### src/rtl/des_out_serializer.sv
`default_nettype none
// ============================================================================
// Module   : des_out_serializer
// Brief    : Buffers 64-bit DES result blocks in a small FIFO and emits them
//            MSB-first as a valid/ready byte stream. Optional drop counter
//            enabled by defining DES_SER_DROP_CNT_EN.
// Revision : 1.0 - initial release
// ============================================================================
module des_out_serializer #(
   parameter int DEPTH = 4,
   parameter int CNT_W = 8
) (
   input  logic                     clk,
   input  logic                     reset,
   input  logic [63:0]              blk_in,
   input  logic                     blk_valid,
   output logic                     blk_ready,
   output logic [7:0]               byte_out,
   output logic                     byte_valid,
   input  logic                     byte_ready,
   output logic                     byte_last,
   output logic [$clog2(DEPTH):0]   fill
`ifdef DES_SER_DROP_CNT_EN
   ,
   output logic [CNT_W-1:0]         drop_cnt
`endif
);

   localparam int             AW     = $clog2(DEPTH);
   localparam logic [AW:0]    C_FULL = (AW+1)'(DEPTH);

   typedef enum logic [0:0] {
      S_IDLE  = 1'b0,
      S_SHIFT = 1'b1
   } state_t;

   state_t             r_state;
   state_t             w_state_nxt;
   logic [63:0]        r_mem [DEPTH];
   logic [AW-1:0]      r_wr_ptr;
   logic [AW-1:0]      r_rd_ptr;
   logic [AW:0]        r_fill;
   logic [63:0]        r_shreg;
   logic [2:0]         r_idx;
   logic               w_push;
   logic               w_pop;
   logic               w_shift;

   // Full means full: a pop in the same cycle does not open a slot for the writer.
   assign blk_ready = (r_fill != C_FULL);
   assign w_push    = blk_valid && blk_ready;
   assign fill      = r_fill;

   always_ff @(posedge clk) begin
      if (reset) r_state <= S_IDLE;
      else       r_state <= w_state_nxt;
   end

   always_comb begin
      w_state_nxt = r_state;
      w_pop       = 1'b0;
      w_shift     = 1'b0;
      byte_valid  = 1'b0;
      byte_out    = 8'h00;
      byte_last   = 1'b0;
      case (r_state)
         S_IDLE: begin
            if (r_fill != '0) begin
               w_pop       = 1'b1;
               w_state_nxt = S_SHIFT;
            end
         end
         S_SHIFT: begin
            byte_valid = 1'b1;
            byte_out   = r_shreg[63:56];
            byte_last  = (r_idx == 3'd7);
            if (byte_ready) begin
               if (r_idx != 3'd7)      w_shift     = 1'b1;
               else if (r_fill != '0)  w_pop       = 1'b1;
               else                    w_state_nxt = S_IDLE;
            end
         end
         default: w_state_nxt = S_IDLE;
      endcase
   end

   // Storage carries no reset; only pointers and occupancy define validity.
   always_ff @(posedge clk) begin
      if (w_push) r_mem[r_wr_ptr] <= blk_in;
   end

   always_ff @(posedge clk) begin
      if (reset) begin
         r_wr_ptr <= '0;
         r_rd_ptr <= '0;
         r_fill   <= '0;
      end else begin
         if (w_push) r_wr_ptr <= r_wr_ptr + 1'b1;
         if (w_pop)  r_rd_ptr <= r_rd_ptr + 1'b1;
         case ({w_push, w_pop})
            2'b10:   r_fill <= r_fill + 1'b1;
            2'b01:   r_fill <= r_fill - 1'b1;
            default: r_fill <= r_fill;
         endcase
      end
   end

   always_ff @(posedge clk) begin
      if (reset) begin
         r_shreg <= '0;
         r_idx   <= '0;
      end else if (w_pop) begin
         r_shreg <= r_mem[r_rd_ptr];
         r_idx   <= '0;
      end else if (w_shift) begin
         r_shreg <= {r_shreg[55:0], 8'h00};
         r_idx   <= r_idx + 1'b1;
      end
   end

`ifdef DES_SER_DROP_CNT_EN
   logic [CNT_W-1:0] r_drop_cnt;

   always_ff @(posedge clk) begin
      if (reset)
         r_drop_cnt <= '0;
      else if (blk_valid && !blk_ready && (r_drop_cnt != '1))
         r_drop_cnt <= r_drop_cnt + 1'b1;
   end

   assign drop_cnt = r_drop_cnt;
`endif

endmodule
`default_nettype wire

### config.mk
export PLATFORM = asap7
export DESIGN_NAME = des_out_serializer
export DESIGN_NICKNAME = d
export VERILOG_FILES = /design/src/rtl/des_out_serializer.sv
export SDC_FILE = /design/constraint.sdc
export NUM_CORES = 1
export LEC_CHECK = 0
export BUFFER_PORTS_ARGS = -buffer_cell BUFx3_ASAP7_75t_R
export CAP_MARGIN = 20
export CORE_MARGIN = 0.75
export CORE_UTILIZATION = 31
export CORNER = TC
export CTS_CLUSTER_DIAMETER = 40
export CTS_CLUSTER_SIZE = 16
export DETAILED_ROUTE_END_ITERATION = 10
export SYNTH_ARGS = -nofsm -noshare
export SYNTH_HDL_FRONTEND = slang
export SYNTH_SLANG_ARGS = --single-unit
### constraint.sdc
# times in ps, capacitances in fF
create_clock -name clk -period 260 [get_ports clk]
set_input_delay 13 -clock clk [delete_from_list [all_inputs] [get_ports clk]]
set_output_delay 13 -clock clk [all_outputs]
set_load 2 [all_outputs]
# Word level (Yosys, flattened, before mapping)
# Memory sizes are Yosys's and may differ from the RTL's. A register that Yosys moved wholly into a read port is not among the register bits.
# Cells that the tools add are included.
[op_classes]
add_sub_neg = 5
n_eq_ne = 5
muxes = 20
n_bitwise = 1
n_reduce_logical = 5
[op_table]
columns = ["op", "n"]
rows = [
  ["two-way mux 64 bit", 2],
  ["two-way mux 1 bit", 12],
  ["two-way mux 8 bit", 1],
  ["adder 3 x 1 -> 3 bit, second input constant", 2],
  ["inequality test 3 bit, second input constant", 2],
  ["case mux 3 bit (2 select lines)", 1],
  ["adder 2 x 1 -> 2 bit, second input constant", 2],
  ["two-way mux 2 bit", 2],
  ["case mux 1 bit (2 select lines)", 2],
  ["nonzero test 2 bit", 2],
  ["== test 3 bit, second input constant", 1],
  ["nonzero test 3 bit", 1],
  ["subtractor 3 x 1 -> 3 bit, second input constant", 1],
  ["== test 2 x 1 -> 1 bit, second input constant", 1],
  ["== test 2 bit, second input constant", 1],
  ["OR reduction 2 bit", 1],
  ["logical AND 1 bit", 1],
  ["NOT 1 bit", 1],
]
[totals]
regBits = 75
ram_bits = 256
input_bits = 68
output_inout_bits = 14
mem_count = 1
[memory_table]
columns = ["name", "depth", "word_bits", "read_ports", "rd_ports_with_merged_regs", "wr", "line_no", "rtl"]
rows = [
  ["r_mem", 4, 64, 1, 1, 1, "39", "logic [63:0] r_mem [DEPTH];"],
]

# Longest topological paths before layout
# Gate-level depths: netlist (run 1).
[logic_depth]
depth_word = 7
ltp_mapped = 8
depth_no_buf = 4

# Worst setup path after synthesis (run 1)
# OpenSTA, ideal clock, no wires.
[synth_timing]
kind = "register to register"
startpoint = "reg r_idx[1]"
endpoint = "reg r_shreg[63]"
arrival_ps = 218.8
required_time_ps = 240.0
slack_ps = 21.2
stages_incl_launch_ff = 8
path_buffers = 3
synth_period_minus_slack_ps = 238.8
cell_sequence = "DFFHQNx1 > BUFx6f > NOR3x2 > OR3x1 > BUFx3 > BUFx3 > NOR2x1 > OA31x2"
[synth_via]
elab_chain_cells = 5
word_cells_on_any_way = 9
classes_between = "eq/ne (1); mux (7); reduce/logical (1)"
[synth_rtl]
columns = ["item", "line_no", "rtl"]
rows = [
  ["from (decl)", "44", "logic [2:0] r_idx;"],
  ["from (signal assigned)", "117", "r_idx <= r_idx + 1'b1;"],
  ["inequality test 3 bit (*)", "78", "if (r_idx != 3'd7) w_shift = 1'b1;"],
  ["two-way mux 1 bit", "78", ""],
  ["two-way mux 1 bit", "77", "if (byte_ready) begin"],
  ["case mux 1 bit (2 select lines) or two-way mux 1 bit (tied branches)", "66", "case (r_state)"],
  ["two-way mux 64 bit or nonzero test 2 bit (tied branches)", "--", ""],
  ["to (signal assigned)", "113", "r_shreg <= r_mem[r_rd_ptr];"],
  ["to (signal assigned)", "116", "r_shreg <= {r_shreg[55:0], 8'h00};"],
  ["to (decl)", "43", "logic [63:0] r_shreg;"],
]
# Every way passes the cells marked *; elsewhere a longest branch is shown, timed or not.
# A chain may end at the register's enable or synchronous reset.

# Worst setup path after layout (run 1)
[layout_timing]
startpoint = "reg r_fill[0] (netlist: fill[0])"
endpoint = "reg r_shreg[15]"
[layout_via]
elab_chain_cells = 6
word_cells_on_any_way = 7
classes_between = "mux (5); reduce/logical (2)"
[layout_rtl]
columns = ["item", "line_no", "rtl"]
rows = [
  ["from (decl)", "42", "logic [AW:0] r_fill;"],
  ["from (signal assigned)", "101", "2'b10: r_fill <= r_fill + 1'b1;"],
  ["from (signal assigned)", "102", "2'b01: r_fill <= r_fill - 1'b1;"],
  ["from (signal assigned)", "103", "default: r_fill <= r_fill;"],
  ["nonzero test 3 bit (*)", "68, 79", ""],
  ["two-way mux 1 bit (*)", "68, 79", ""],
  ["two-way mux 1 bit", "78", ""],
  ["two-way mux 1 bit", "77", ""],
  ["case mux 1 bit (2 select lines) (*)", "66", ""],
  ["two-way mux 64 bit or nonzero test 2 bit (tied branches)", "--", ""],
]
# Marks and branches as above.

==> results.md, run 1 <==
* Overflow after GRT at 0
* DRC Markers at 0
* Antenna diodes at 0
* Vias per cell at 7.67
* CP required at between 300 and 400 ps
* Core Area at 764 um2
* Cell area power density at a little over 20000 mW/mm2
* Root buffer cell: BUFx8
* Syn nets at 1823
* Peak Freq at 3620 MHz
* Max incr delay on CP at approximately 65 ps
* Worst Hold Launch: blk_valid
* Placement Setup Slack at -3.24 ps
* IO Count at 82
* Drt first pass iters at 4
* Worst path setup slack after routing at -16.1 ps
* Post-route cell area at 282 um2
* Vias in the first global route at 16.2k
* Fin nets at 2128
* Peak VDD IR at 0.00801 V
* Max Clock Skew at 9.06 ps
* CP Launch Type: flop
* Data arrival time of the critical path at 359 ps
* Status: finished with violations
* Global-route wire length before repair at 8.58 mm
* Worst setup path endpoint: r_shreg[15]$_SDFFE_PP0P_
* RSZ-0062 raised after global routing: yes
* Detail Placement HPWL at about 3.5 mm
* Row count at 102
* TritonCTS clock tree: built
* Skew-Pair Late Insertion Delay at 94 ps
* TritonCTS Buffers at 24
* Wire length per cell at 2.44 um
* PnR Total Power at 5.79 mW
* Setup TNS at -775 ps
* CP Capture Type: flop
* Clock sinks at 333
* Initial Util at 31.3%
* PortBufs at 81
* Syn avg cell area at 0.136 um2
* Vias at between 15k and 20k
* Final ANT Viol Nets at 0
* WL final at ~5.7 mm
* Worst r2r dst: r_shreg[15]$_SDFFE_PP0P_
* Worst Hold Class: in -> reg
* WS Path Type: reg -> reg
* Final hold violations at 0
* CP max FO at 45
* Die W at approximately 29 um
* Crit share post-route at 106%
* Worst-Margin Slew at 123 ps
* Slowest cell on crit path: OA211x2
* Cell leakage power at 265 nW
* Die footprint at between 800 and 900 um2
* Yosys Warn Count at 1
* Slew Viols, Final at 0
* CTS HTree Levels at 1
* DR iter-0 viols at 507
* Placed Area at 246 um2
* Layout area overhead at 18.1%
* Max-cap violation count at 0
* Netlist Area Pre-Place at 239 um2
* Failing checks: negative setup slack
* FF-to-FF path depth at 6
* Min cycle time layout at about 280 ps
* CP Launch Point: fill[0]$_SDFFE_PP0P_
* Largest net degree at the start of global routing at 55
* Reg2reg setup slack at -16 ps
* Share of cells above drive strength 1 at 44.8%
* CTS Buffer Depth at 3
* Slew headroom at 61.5%
* Synth unique cells at 31
* Seq/Total Area, Yosys at about two fifths
* Endpoints failing setup at 131
* Register bit total from synthesis at approximately 330
* GPL Wtd Cong at 0.541
* Die Span Y at 29.3 um
* Cells after Synth at 1755
* Worst-path cell chain: BUFx3, AND2x4, NAND2x2, BUFx24, OA211x2, OA21x2
* Hold WS at 8.59 ps
* Total Routing Usage GR at 7.64%
* Register clock-pin slew on the reported worst setup and hold paths at approximately 14 ps
* FF-to-FF Start: fill[0]$_SDFFE_PP0P_
## critical path, delay by kind of cell, from the launching register on
| kind | cells | cell delay (ps) |
|---|---|---|
| AOI/OAI and AO/OA | 2 | 90 |
| buffers and inverters | 2 | 54 |
| DFF | 1 | 55 |
| and+or+nand+nor | 2 | 40 |
## cells in the final DEF, fill, tap and decap left out, drive strengths merged
cell type	Yosys	final
AOI221	55	55
INV	149	149
OAI21	1	1
OA21	69	69
OA31	1	1
AND4	56	56
AND2	4	4
BUF	193	516
OA211	204	204
AOI21	129	129
NOR3	2	2
OR2	2	2
AO21	263	263
OR3	4	4
AND5	3	3
AOI22	1	1
OR4	3	3
AND3	134	134
NAND2	137	137
NOR2	12	12
DFFHQN	333	333
## state kept, by name, indices dropped and copies added, names as in the netlist, named ones only
name,flops
r_wr_ptr,2
r_shreg,64
r_state,1
fill,3
r_idx,3
r_rd_ptr,2
r_mem,256
## layout make-up
class | count | area (um2)
multi-input cells | 1080 | 116
fillers | 3593 | 482
repair buffers | 472 | 46.3
inverters | 149 | 6.62
flip-flops and latches | 333 | 97.2
clock buffers | 44 | 9.10
well taps | 256 | 7.46
## cell usage after synthesis (all sizes together)
| cell type | count | area share (%) |
|---|---|---|
| AND2 | 4 | 0.22 |
| INV | 149 | 2.7 |
| AND5 | 3 | 0.15 |
| OR2 | 2 | 0.073 |
| OA31 | 1 | 0.091 |
| NOR2 | 12 | 0.44 |
| OR3 | 4 | 0.15 |
| NAND2 | 137 | 5.1 |
| OAI21 | 1 | 0.049 |
| DFFHQN | 333 | 41 |
| AND3 | 134 | 4.9 |
| AOI221 | 55 | 4.7 |
| AO21 | 263 | 10 |
| OA21 | 69 | 2.9 |
| NOR3 | 2 | 0.19 |
| BUF | 193 | 8.5 |
| OA211 | 204 | 10 |
| AOI21 | 129 | 6.3 |
| OR4 | 3 | 0.13 |
| AOI22 | 1 | 0.061 |
| AND4 | 56 | 2.4 |
## cell families (layout without fill, tap and decap cells)
| logic type | Yosys count | count (layout) | synth area share, % |
|---|---|---|---|
| buf+inv | 342 | 665 | 11.3 |
| flops | 333 | 333 | 40.6 |
| compound gates | 723 | 723 | 34.4 |
| simple gates | 357 | 357 | 13.7 |
## how the worst min path moves through the flow
stage / to / cells past startpoint
after detailed placement: r_mem[1][34]$_DFFE_PP_ / 2
final: fill[1]$_SDFFE_PP0P_ / 4
after floorplan: r_mem[0][0]$_DFFE_PP_ / 1
after global routing: fill[1]$_SDFFE_PP0P_ / 4
after global placement: r_mem[0][18]$_DFFE_PP_ / 2
after CTS: fill[1]$_SDFFE_PP0P_ / 4
## metal layers
layer | wire length [um] | share of wire (%) | vias up | track usage [%]
M1 | - | - | 6854 | -
M2 | 2400 | 42 | 10027 | 19.5
M3 | 2740 | 48 | 926 | 15.2
M4 | 448 | 7.9 | 85 | 1.12
M5 | 112 | 2.0 | 0 | 1.13
M6 | 0 | 0 | 0 | 0
M7 | 0 | 0 | - | 0
## metrics by stage
stage,utilization (%),instances
2_1_floorplan,-,1755
3_3_place_gp,32.2,1996
3_5_place_dp,32.2,1996
4_1_cts,36.0,2307
5_1_grt,36.9,2334
6_report,36.9,2334
## what timing repair did
item | 4_1_cts | 5_1_grt
endpoints found under the hold margin | 277 | 0
gates resized for setup | 11 | 65
gates cloned | 0 | 9
setup buffers | 3 | 18
endpoints found under the setup margin | 26 | 218
hold buffers | 264 | 0
pin swaps | 3 | 34
## where the power goes
part           internal (mW)  switching (mW)  leakage, nW  total (mW)
sequential              2.20           0.237         75.9        2.44
clock                  0.699           0.556         13.5        1.26
combinational           1.12           0.979          175        2.09
(Power assumes the default switching activity.)
==> run 2: changes to the inputs <==
==> constraint.sdc (replaced) <==
# times in ps, capacitances in fF
create_clock -name clk -period 350 [get_ports clk]
set_input_delay 17.5 -clock clk [delete_from_list [all_inputs] [get_ports clk]]
set_output_delay 17.5 -clock clk [all_outputs]
set_load 2 [all_outputs]
==> run 2 against run 1 <==
- the run now ends clean
- setup slack better by 16 ps
- wire length is 0.63% lower
- combinational power is 30% lower
- first-iteration DRC count is 18% lower
- die area stayed put
- clock skew is 1.7 ps higher
- fmax is 21% lower
- sequential power is 25% lower
- critical endpoint is now r_shreg[53]$_SDFFE_PP0P_
- cell count is 0.77% lower
==> results.md, run 2 (synthesis results as in run 1) <==
* Vias in the first global route at 16.4k
* Data arrival time of the critical path at 432 ps
* Clock sinks at 333
* Vias at around 18k
* Top flop regs: r_mem: 256 flops, r_shreg: 64 flops
* Vias per cell at 7.71
* Cell area power density at 15400 mW/mm2
* Wire length per cell at around 2.4 um
* TritonCTS clock tree: built
* Max reg flops at 256
* M2 WL at 2.35 mm
* Placement Setup Slack at 50.0 ps
* Filler cell count at between 3k and 4k
* CP Capture Type: flop
* Total Routing Usage GR at 7.75%
* Initial Util at 31.3%
* Gates resized, CTS repair at 0
* Antenna diodes at 0
* Root buffer cell: BUFx8
* Final ANT Viol Nets at 0
* Worst Hold Class: in -> reg
* IO Count at 82
* Slowest cell on crit path: DFFHQNx3
* PortBufs at 81
* CP dominant cell by count: OA211x2
* Register clock-pin slew on the reported worst setup and hold paths at 15 ps
* Peak VDD IR at 0.00624 V
* Commonest non-fill, non-tap cells in the layout: BUFx2 (341), DFFHQNx1 (331), OA211x2 (204)
* Slew headroom at between 20% and 30%
* Max incr delay on CP at between 80 and 90 ps
* CP Launch Type: flop
* Cell leakage power at 238 nW
* Slew Viols, Final at 0
* Setup TNS at 0 ps
* Die Span Y at 29.3 um
* CTS Buffer Depth at 3
* Post-route cell area at between 200 and 300 um2
* Min cycle time layout at roughly 350 ps
* Sequential cell area at a little under 100 um2
* Skew-Pair Late Insertion Delay at between 90 and 100 ps
* Fin cells at 2316
* Logic pwr share at a little over a third
* Sw Share at a little under a third
* Max Clock Skew at roughly 11 ps
* GPL Wtd Cong at 0.539
* Max-cap violation count at 0
* Commonest non-fill, non-tap cell in the layout: BUFx2
* Drt first pass iters at 4
* Routed M3 length at around 2.8 mm
* Core Area at 764 um2
* Placed Area at between 200 and 250 um2
* DR iter-0 viols at 414
* Fin nets at 2110
* Endpoints failing setup at 0
* DRC Markers at 0
* Net switching power at between 1 and 1.5 mW
* Die footprint at 857 um2
* RSZ-0062 raised after global routing: no
* CP max FO at 92
* Clock power share at 21.9%
* Largest net degree at the start of global routing at 93
* Row count at 102
* Detail Placement HPWL at 3.30 mm
* Placed insts at 1949
* Layout area overhead at 14.0%
* CTS HTree Levels at 1
* Peak Freq at 2860 MHz
* Internal at 2.89 mW
* Seq pwr share at 43.3%
* Die W at 29.3 um
* Share of cells above drive strength 1 at a little over two fifths
* Largest Register: r_mem
* Worst-Margin Slew at 242 ps
* Area occupied by multi-input gates at 115 um2
* WS Path Type: reg -> reg
* Crit share post-route at 99.9%
* WL final at about 5.7 mm
* Final hold violations at 0
* Overflow after GRT at 0
* Status: finished clean
* Setup Buffers After CTS at 0
* CP required at 432 ps
* TritonCTS Buffers at 24
* M4 wire len at 450 um
* Global-route wire length before repair at 8.71 mm
* Worst-path cell chain: BUFx24, OA211x2, OA211x2, OA21x2
* Worst path setup slack after routing at 0.406 ps
run 2: critical path, delay by kind of cell, from the launching register on:
family,cells,cell delay [ps]
AO/OA/AOI/OAI,3,135
flip-flops,1,89
buffers and inverters,1,42
run 2: layout make-up:
| cell class | count | share of cell area [%] |
|---|---|---|
| Clock buffer | 43 | 3.22 |
| Clock inverter | 1 | 0.139 |
| Inverter | 149 | 2.42 |
| Multi-Input combinational cell | 1080 | 42.2 |
| Sequential cell | 333 | 35.7 |
| Tap cell | 256 | 2.74 |
| Timing Repair Buffer | 454 | 13.6 |
run 2: through the flow:
stage               util (%)  power, mW  hold WS [ps]
global route            35.7       4.32         0.946
finish                  35.7       4.20          5.35
floorplan                  -       3.07          25.7
detailed placement      31.4       3.20          44.8
global placement        31.4       3.19          44.7
CTS                     35.6       4.20         0.525
run 2: final timing paths:
check                                       startpoint                       end  slack, ps  cells after the start
worst max register to register                    flop  r_shreg[53]$_SDFFE_PP0P_        0.4                      4
worst min-delay path                        blk_in[25]    r_mem[1][25]$_DFFE_PP_          5                      5
worst max-delay path                              flop  r_shreg[53]$_SDFFE_PP0P_        0.4                      4
worst min register to register  r_mem[2][63]$_DFFE_PP_    r_mem[2][63]$_DFFE_PP_         65                      2
run 2: timing repair:
item,in CTS,in global routing
endpoints found under the hold margin,263,1
endpoints found under the setup margin,0,0
hold buffers,322,1
run 2: layer usage:
layer | global-route usage [%] | part of all wire [%]
M2 | 19.3 | 42
M3 | 16.0 | 49
M4 | 1.24 | 7.9
M5 | 0.856 | 1.5
M6 | 0 | 0
M7 | 0 | 0
run 2: power groups by stage:
stage                     clock network, mW  logic, mW  registers (mW)
after floorplan                           0       1.25            1.82
after global placement                    0       1.34            1.85
after detailed placement                  0       1.35            1.85
after CTS                             0.929       1.45            1.82
after global routing                  0.963       1.53            1.83
final                                 0.919       1.46            1.82
==> run 3: changes to the inputs <==
--- a/config.mk
+++ b/config.mk
@@ -8,11 +8,12 @@
 export BUFFER_PORTS_ARGS = -buffer_cell BUFx3_ASAP7_75t_R
 export CAP_MARGIN = 20
 export CORE_MARGIN = 0.75
-export CORE_UTILIZATION = 31
+export CORE_UTILIZATION = 30
 export CORNER = TC
 export CTS_CLUSTER_DIAMETER = 40
 export CTS_CLUSTER_SIZE = 16
 export DETAILED_ROUTE_END_ITERATION = 10
+export SLEW_MARGIN = 20
 export SYNTH_ARGS = -nofsm -noshare
 export SYNTH_HDL_FRONTEND = slang
 export SYNTH_SLANG_ARGS = --single-unit
==> run 3 against run 2 <==
- fmax up 8.5%
- sequential power is essentially flat
- sequential share of layout area about the same
- global-route usage decreased by 0.24 points
- clock-buffer cell count unchanged
- clock power about the same
- die area up 3.2%
- register-to-register slack improved by 27 ps
- cell area is essentially flat
- critical path depth is 1 higher
- utilization decreased by 1.2 points
- first-iteration DRC count increased by 12%
- critical endpoint is now r_shreg[55]$_SDFFE_PP0P_
- highest routed layer unchanged
==> results.md, run 3 (synthesis results as in run 1) <==
* Slew Viols, Final at 0
* Total Routing Usage GR at 7.51%
* Hold Path Cell Cnt at 6
* Vias in the first global route at 16.7k
* Max reg flops at 256
* Worst-Margin Slew at 250 ps
* Die footprint at 884 um2
* Hold WS at 4.90 ps
* CTS HTree Levels at 1
* Commonest non-fill, non-tap cell in the layout: BUFx2
* WL final at 5.63 mm
* RSZ-0062 raised after global routing: no
* Detail Placement HPWL at 3.37 mm
* CTS Buffer Depth at 3
* Setup TNS at 0 ps
* Worst Hold Class: in -> reg
* M4 wire len at between 400 and 500 um
* Worst r2r dst: r_shreg[55]$_SDFFE_PP0P_
* Share of cells above drive strength 1 at 43.8%
* Setup Buffers After CTS at 0
* Cell leakage power at approximately 240 nW
* PortBufs at 81
* CP Launch Type: flop
* Largest Register: r_mem
* Top flop regs: r_mem: 256 flops, r_shreg: 64 flops
* Worst Hold Launch: reset
* Die W at 29.7 um
* Slew headroom at a little over a fifth
* DR iter-0 viols at 462
* Final hold violations at 0
* Initial Util at 30.2%
* Endpoints failing setup at 0
* FF-to-FF path depth at 5
* Largest net degree at the start of global routing at between 90 and 100
* Reg2reg setup slack at 28 ps
* GPL Wtd Cong at between 0.5 and 0.6
* Global-route wire length before repair at 8.74 mm
* Root buffer cell: BUFx8
* Commonest non-fill, non-tap cells in the layout: BUFx2 (343), DFFHQNx1 (330), OA211x2 (204)
* CP Capture Type: flop
* TritonCTS Buffers at 24
* Antenna diodes at 0
* CP required at about 430 ps
* Max Clock Skew at between 10 and 15 ps
* Layout area overhead at 14.0%
* Filler cell count at 3723
* Skew-Pair Late Insertion Delay at just under 100 ps
* Core Area at 792 um2
* Fin nets at 2112
* CP max FO at 63
* Row count at around 100
* Max-cap violation count at 0
* Routed M3 length at 2.77 mm
* Status: finished clean
* Peak Freq at 3100 MHz
* Data arrival time of the critical path at 407 ps
* Vias at ~18k
* Crit share post-route at 92.1%
* Max layer used: M5
* Overflow after GRT at 0
* Peak VDD IR at 0.00485 V
* Vias per cell at 7.66
* IO Count at 82
* Clock sinks at between 300 and 400
* PnR Total Power at approximately 4.2 mW
* Die Span Y at 29.7 um
* Min cycle time layout at 322 ps
* TritonCTS clock tree: built
* Final ANT Viol Nets at 0
* DRC Markers at 0
* Wire length per cell at about 2.4 um
* Register clock-pin slew on the reported worst setup and hold paths at 14 ps
* Cell area power density at around 15000 mW/mm2
* WS Path Type: reg -> reg
* Drt first pass iters at 4
* M2 WL at 2.30 mm
-- run 3: changes by cell type in the layout (fill, tap and decap cells not counted), sizes merged --
cell,delta
BUF,+2
-- run 3: critical path, cell delays in order (launching register included) --
cell and delay [ps]:
DFFHQNx3 70, BUFx6f 29, BUFx24 52, OA211x2 54, OA211x2 33, OA21x2 24
-- run 3: layer usage --
| metal | vias up | track usage [%] |
|---|---|---|
| M1 | 6822 | - |
| M2 | 9938 | 18.5 |
| M3 | 941 | 15.6 |
| M4 | 89 | 1.20 |
| M5 | 0 | 0.950 |
| M6 | 0 | 0 |
| M7 | - | 0 |
-- run 3: cell type report --
cell class	instances	area (um2)	area share (%)
sequential	333	97.2	35.7
timing repair buffer	456	36.9	13.5
clock buffer	43	8.78	3.22
tap	261	7.61	2.79
inverter	149	6.60	2.42
clock inverter	1	0.379	0.139
multi-input combinational	1080	115	42.2
-- run 3: how the worst max path moves through the flow --
| stage | start | to | slack, ps | cells after the start |
|---|---|---|---|---|
| 6_report | flop | r_shreg[55]$_SDFFE_PP0P_ | 28 | 5 |
| 5_1_grt | fill[0]$_SDFFE_PP0P_ | r_mem[0][46]$_DFFE_PP_ | 27 | 6 |
| 4_1_cts | fill[0]$_SDFFE_PP0P_ | r_mem[1][44]$_DFFE_PP_ | 39 | 6 |
| 3_5_place_dp | fill[0]$_SDFFE_PP0P_ | r_shreg[25]$_SDFFE_PP0P_ | 45 | 5 |
| 3_3_place_gp | fill[0]$_SDFFE_PP0P_ | r_shreg[25]$_SDFFE_PP0P_ | 53 | 5 |
| 2_1_floorplan | r_idx[1]$_SDFFE_PP0P_ | r_shreg[63]$_SDFFE_PP0P_ | 111 | 7 |
-- run 3: through the flow --
| step | cells | utilization (%) | setup slack (ps) | cell area, um2 |
|---|---|---|---|---|
| 6_report | 2323 | 34.4 | 27.6 | 273 |
| 5_1_grt | 2323 | 34.4 | 26.6 | 273 |
| 4_1_cts | 2321 | 34.4 | 38.6 | 272 |
| 3_5_place_dp | 1953 | 30.2 | 44.8 | 239 |
| 3_3_place_gp | 1953 | 30.2 | 53.2 | 239 |
| 2_1_floorplan | 1755 | - | 111 | 239 |
-- run 3: what timing repair did --
item                      4_1_cts  5_1_grt
hold buffers                  324        1
resized for setup               0        0
hold endpoints to repair      265        1
-- run 3: report_power, final --
| group | internal [mW] | leakage [nW] | switching [mW] |
|---|---|---|---|
| clock | 0.505 | 13.3 | 0.416 |
| sequential | 1.64 | 76.0 | 0.181 |
| combinational | 0.745 | 148 | 0.703 |
| total | 2.89 | 238 | 1.30 |
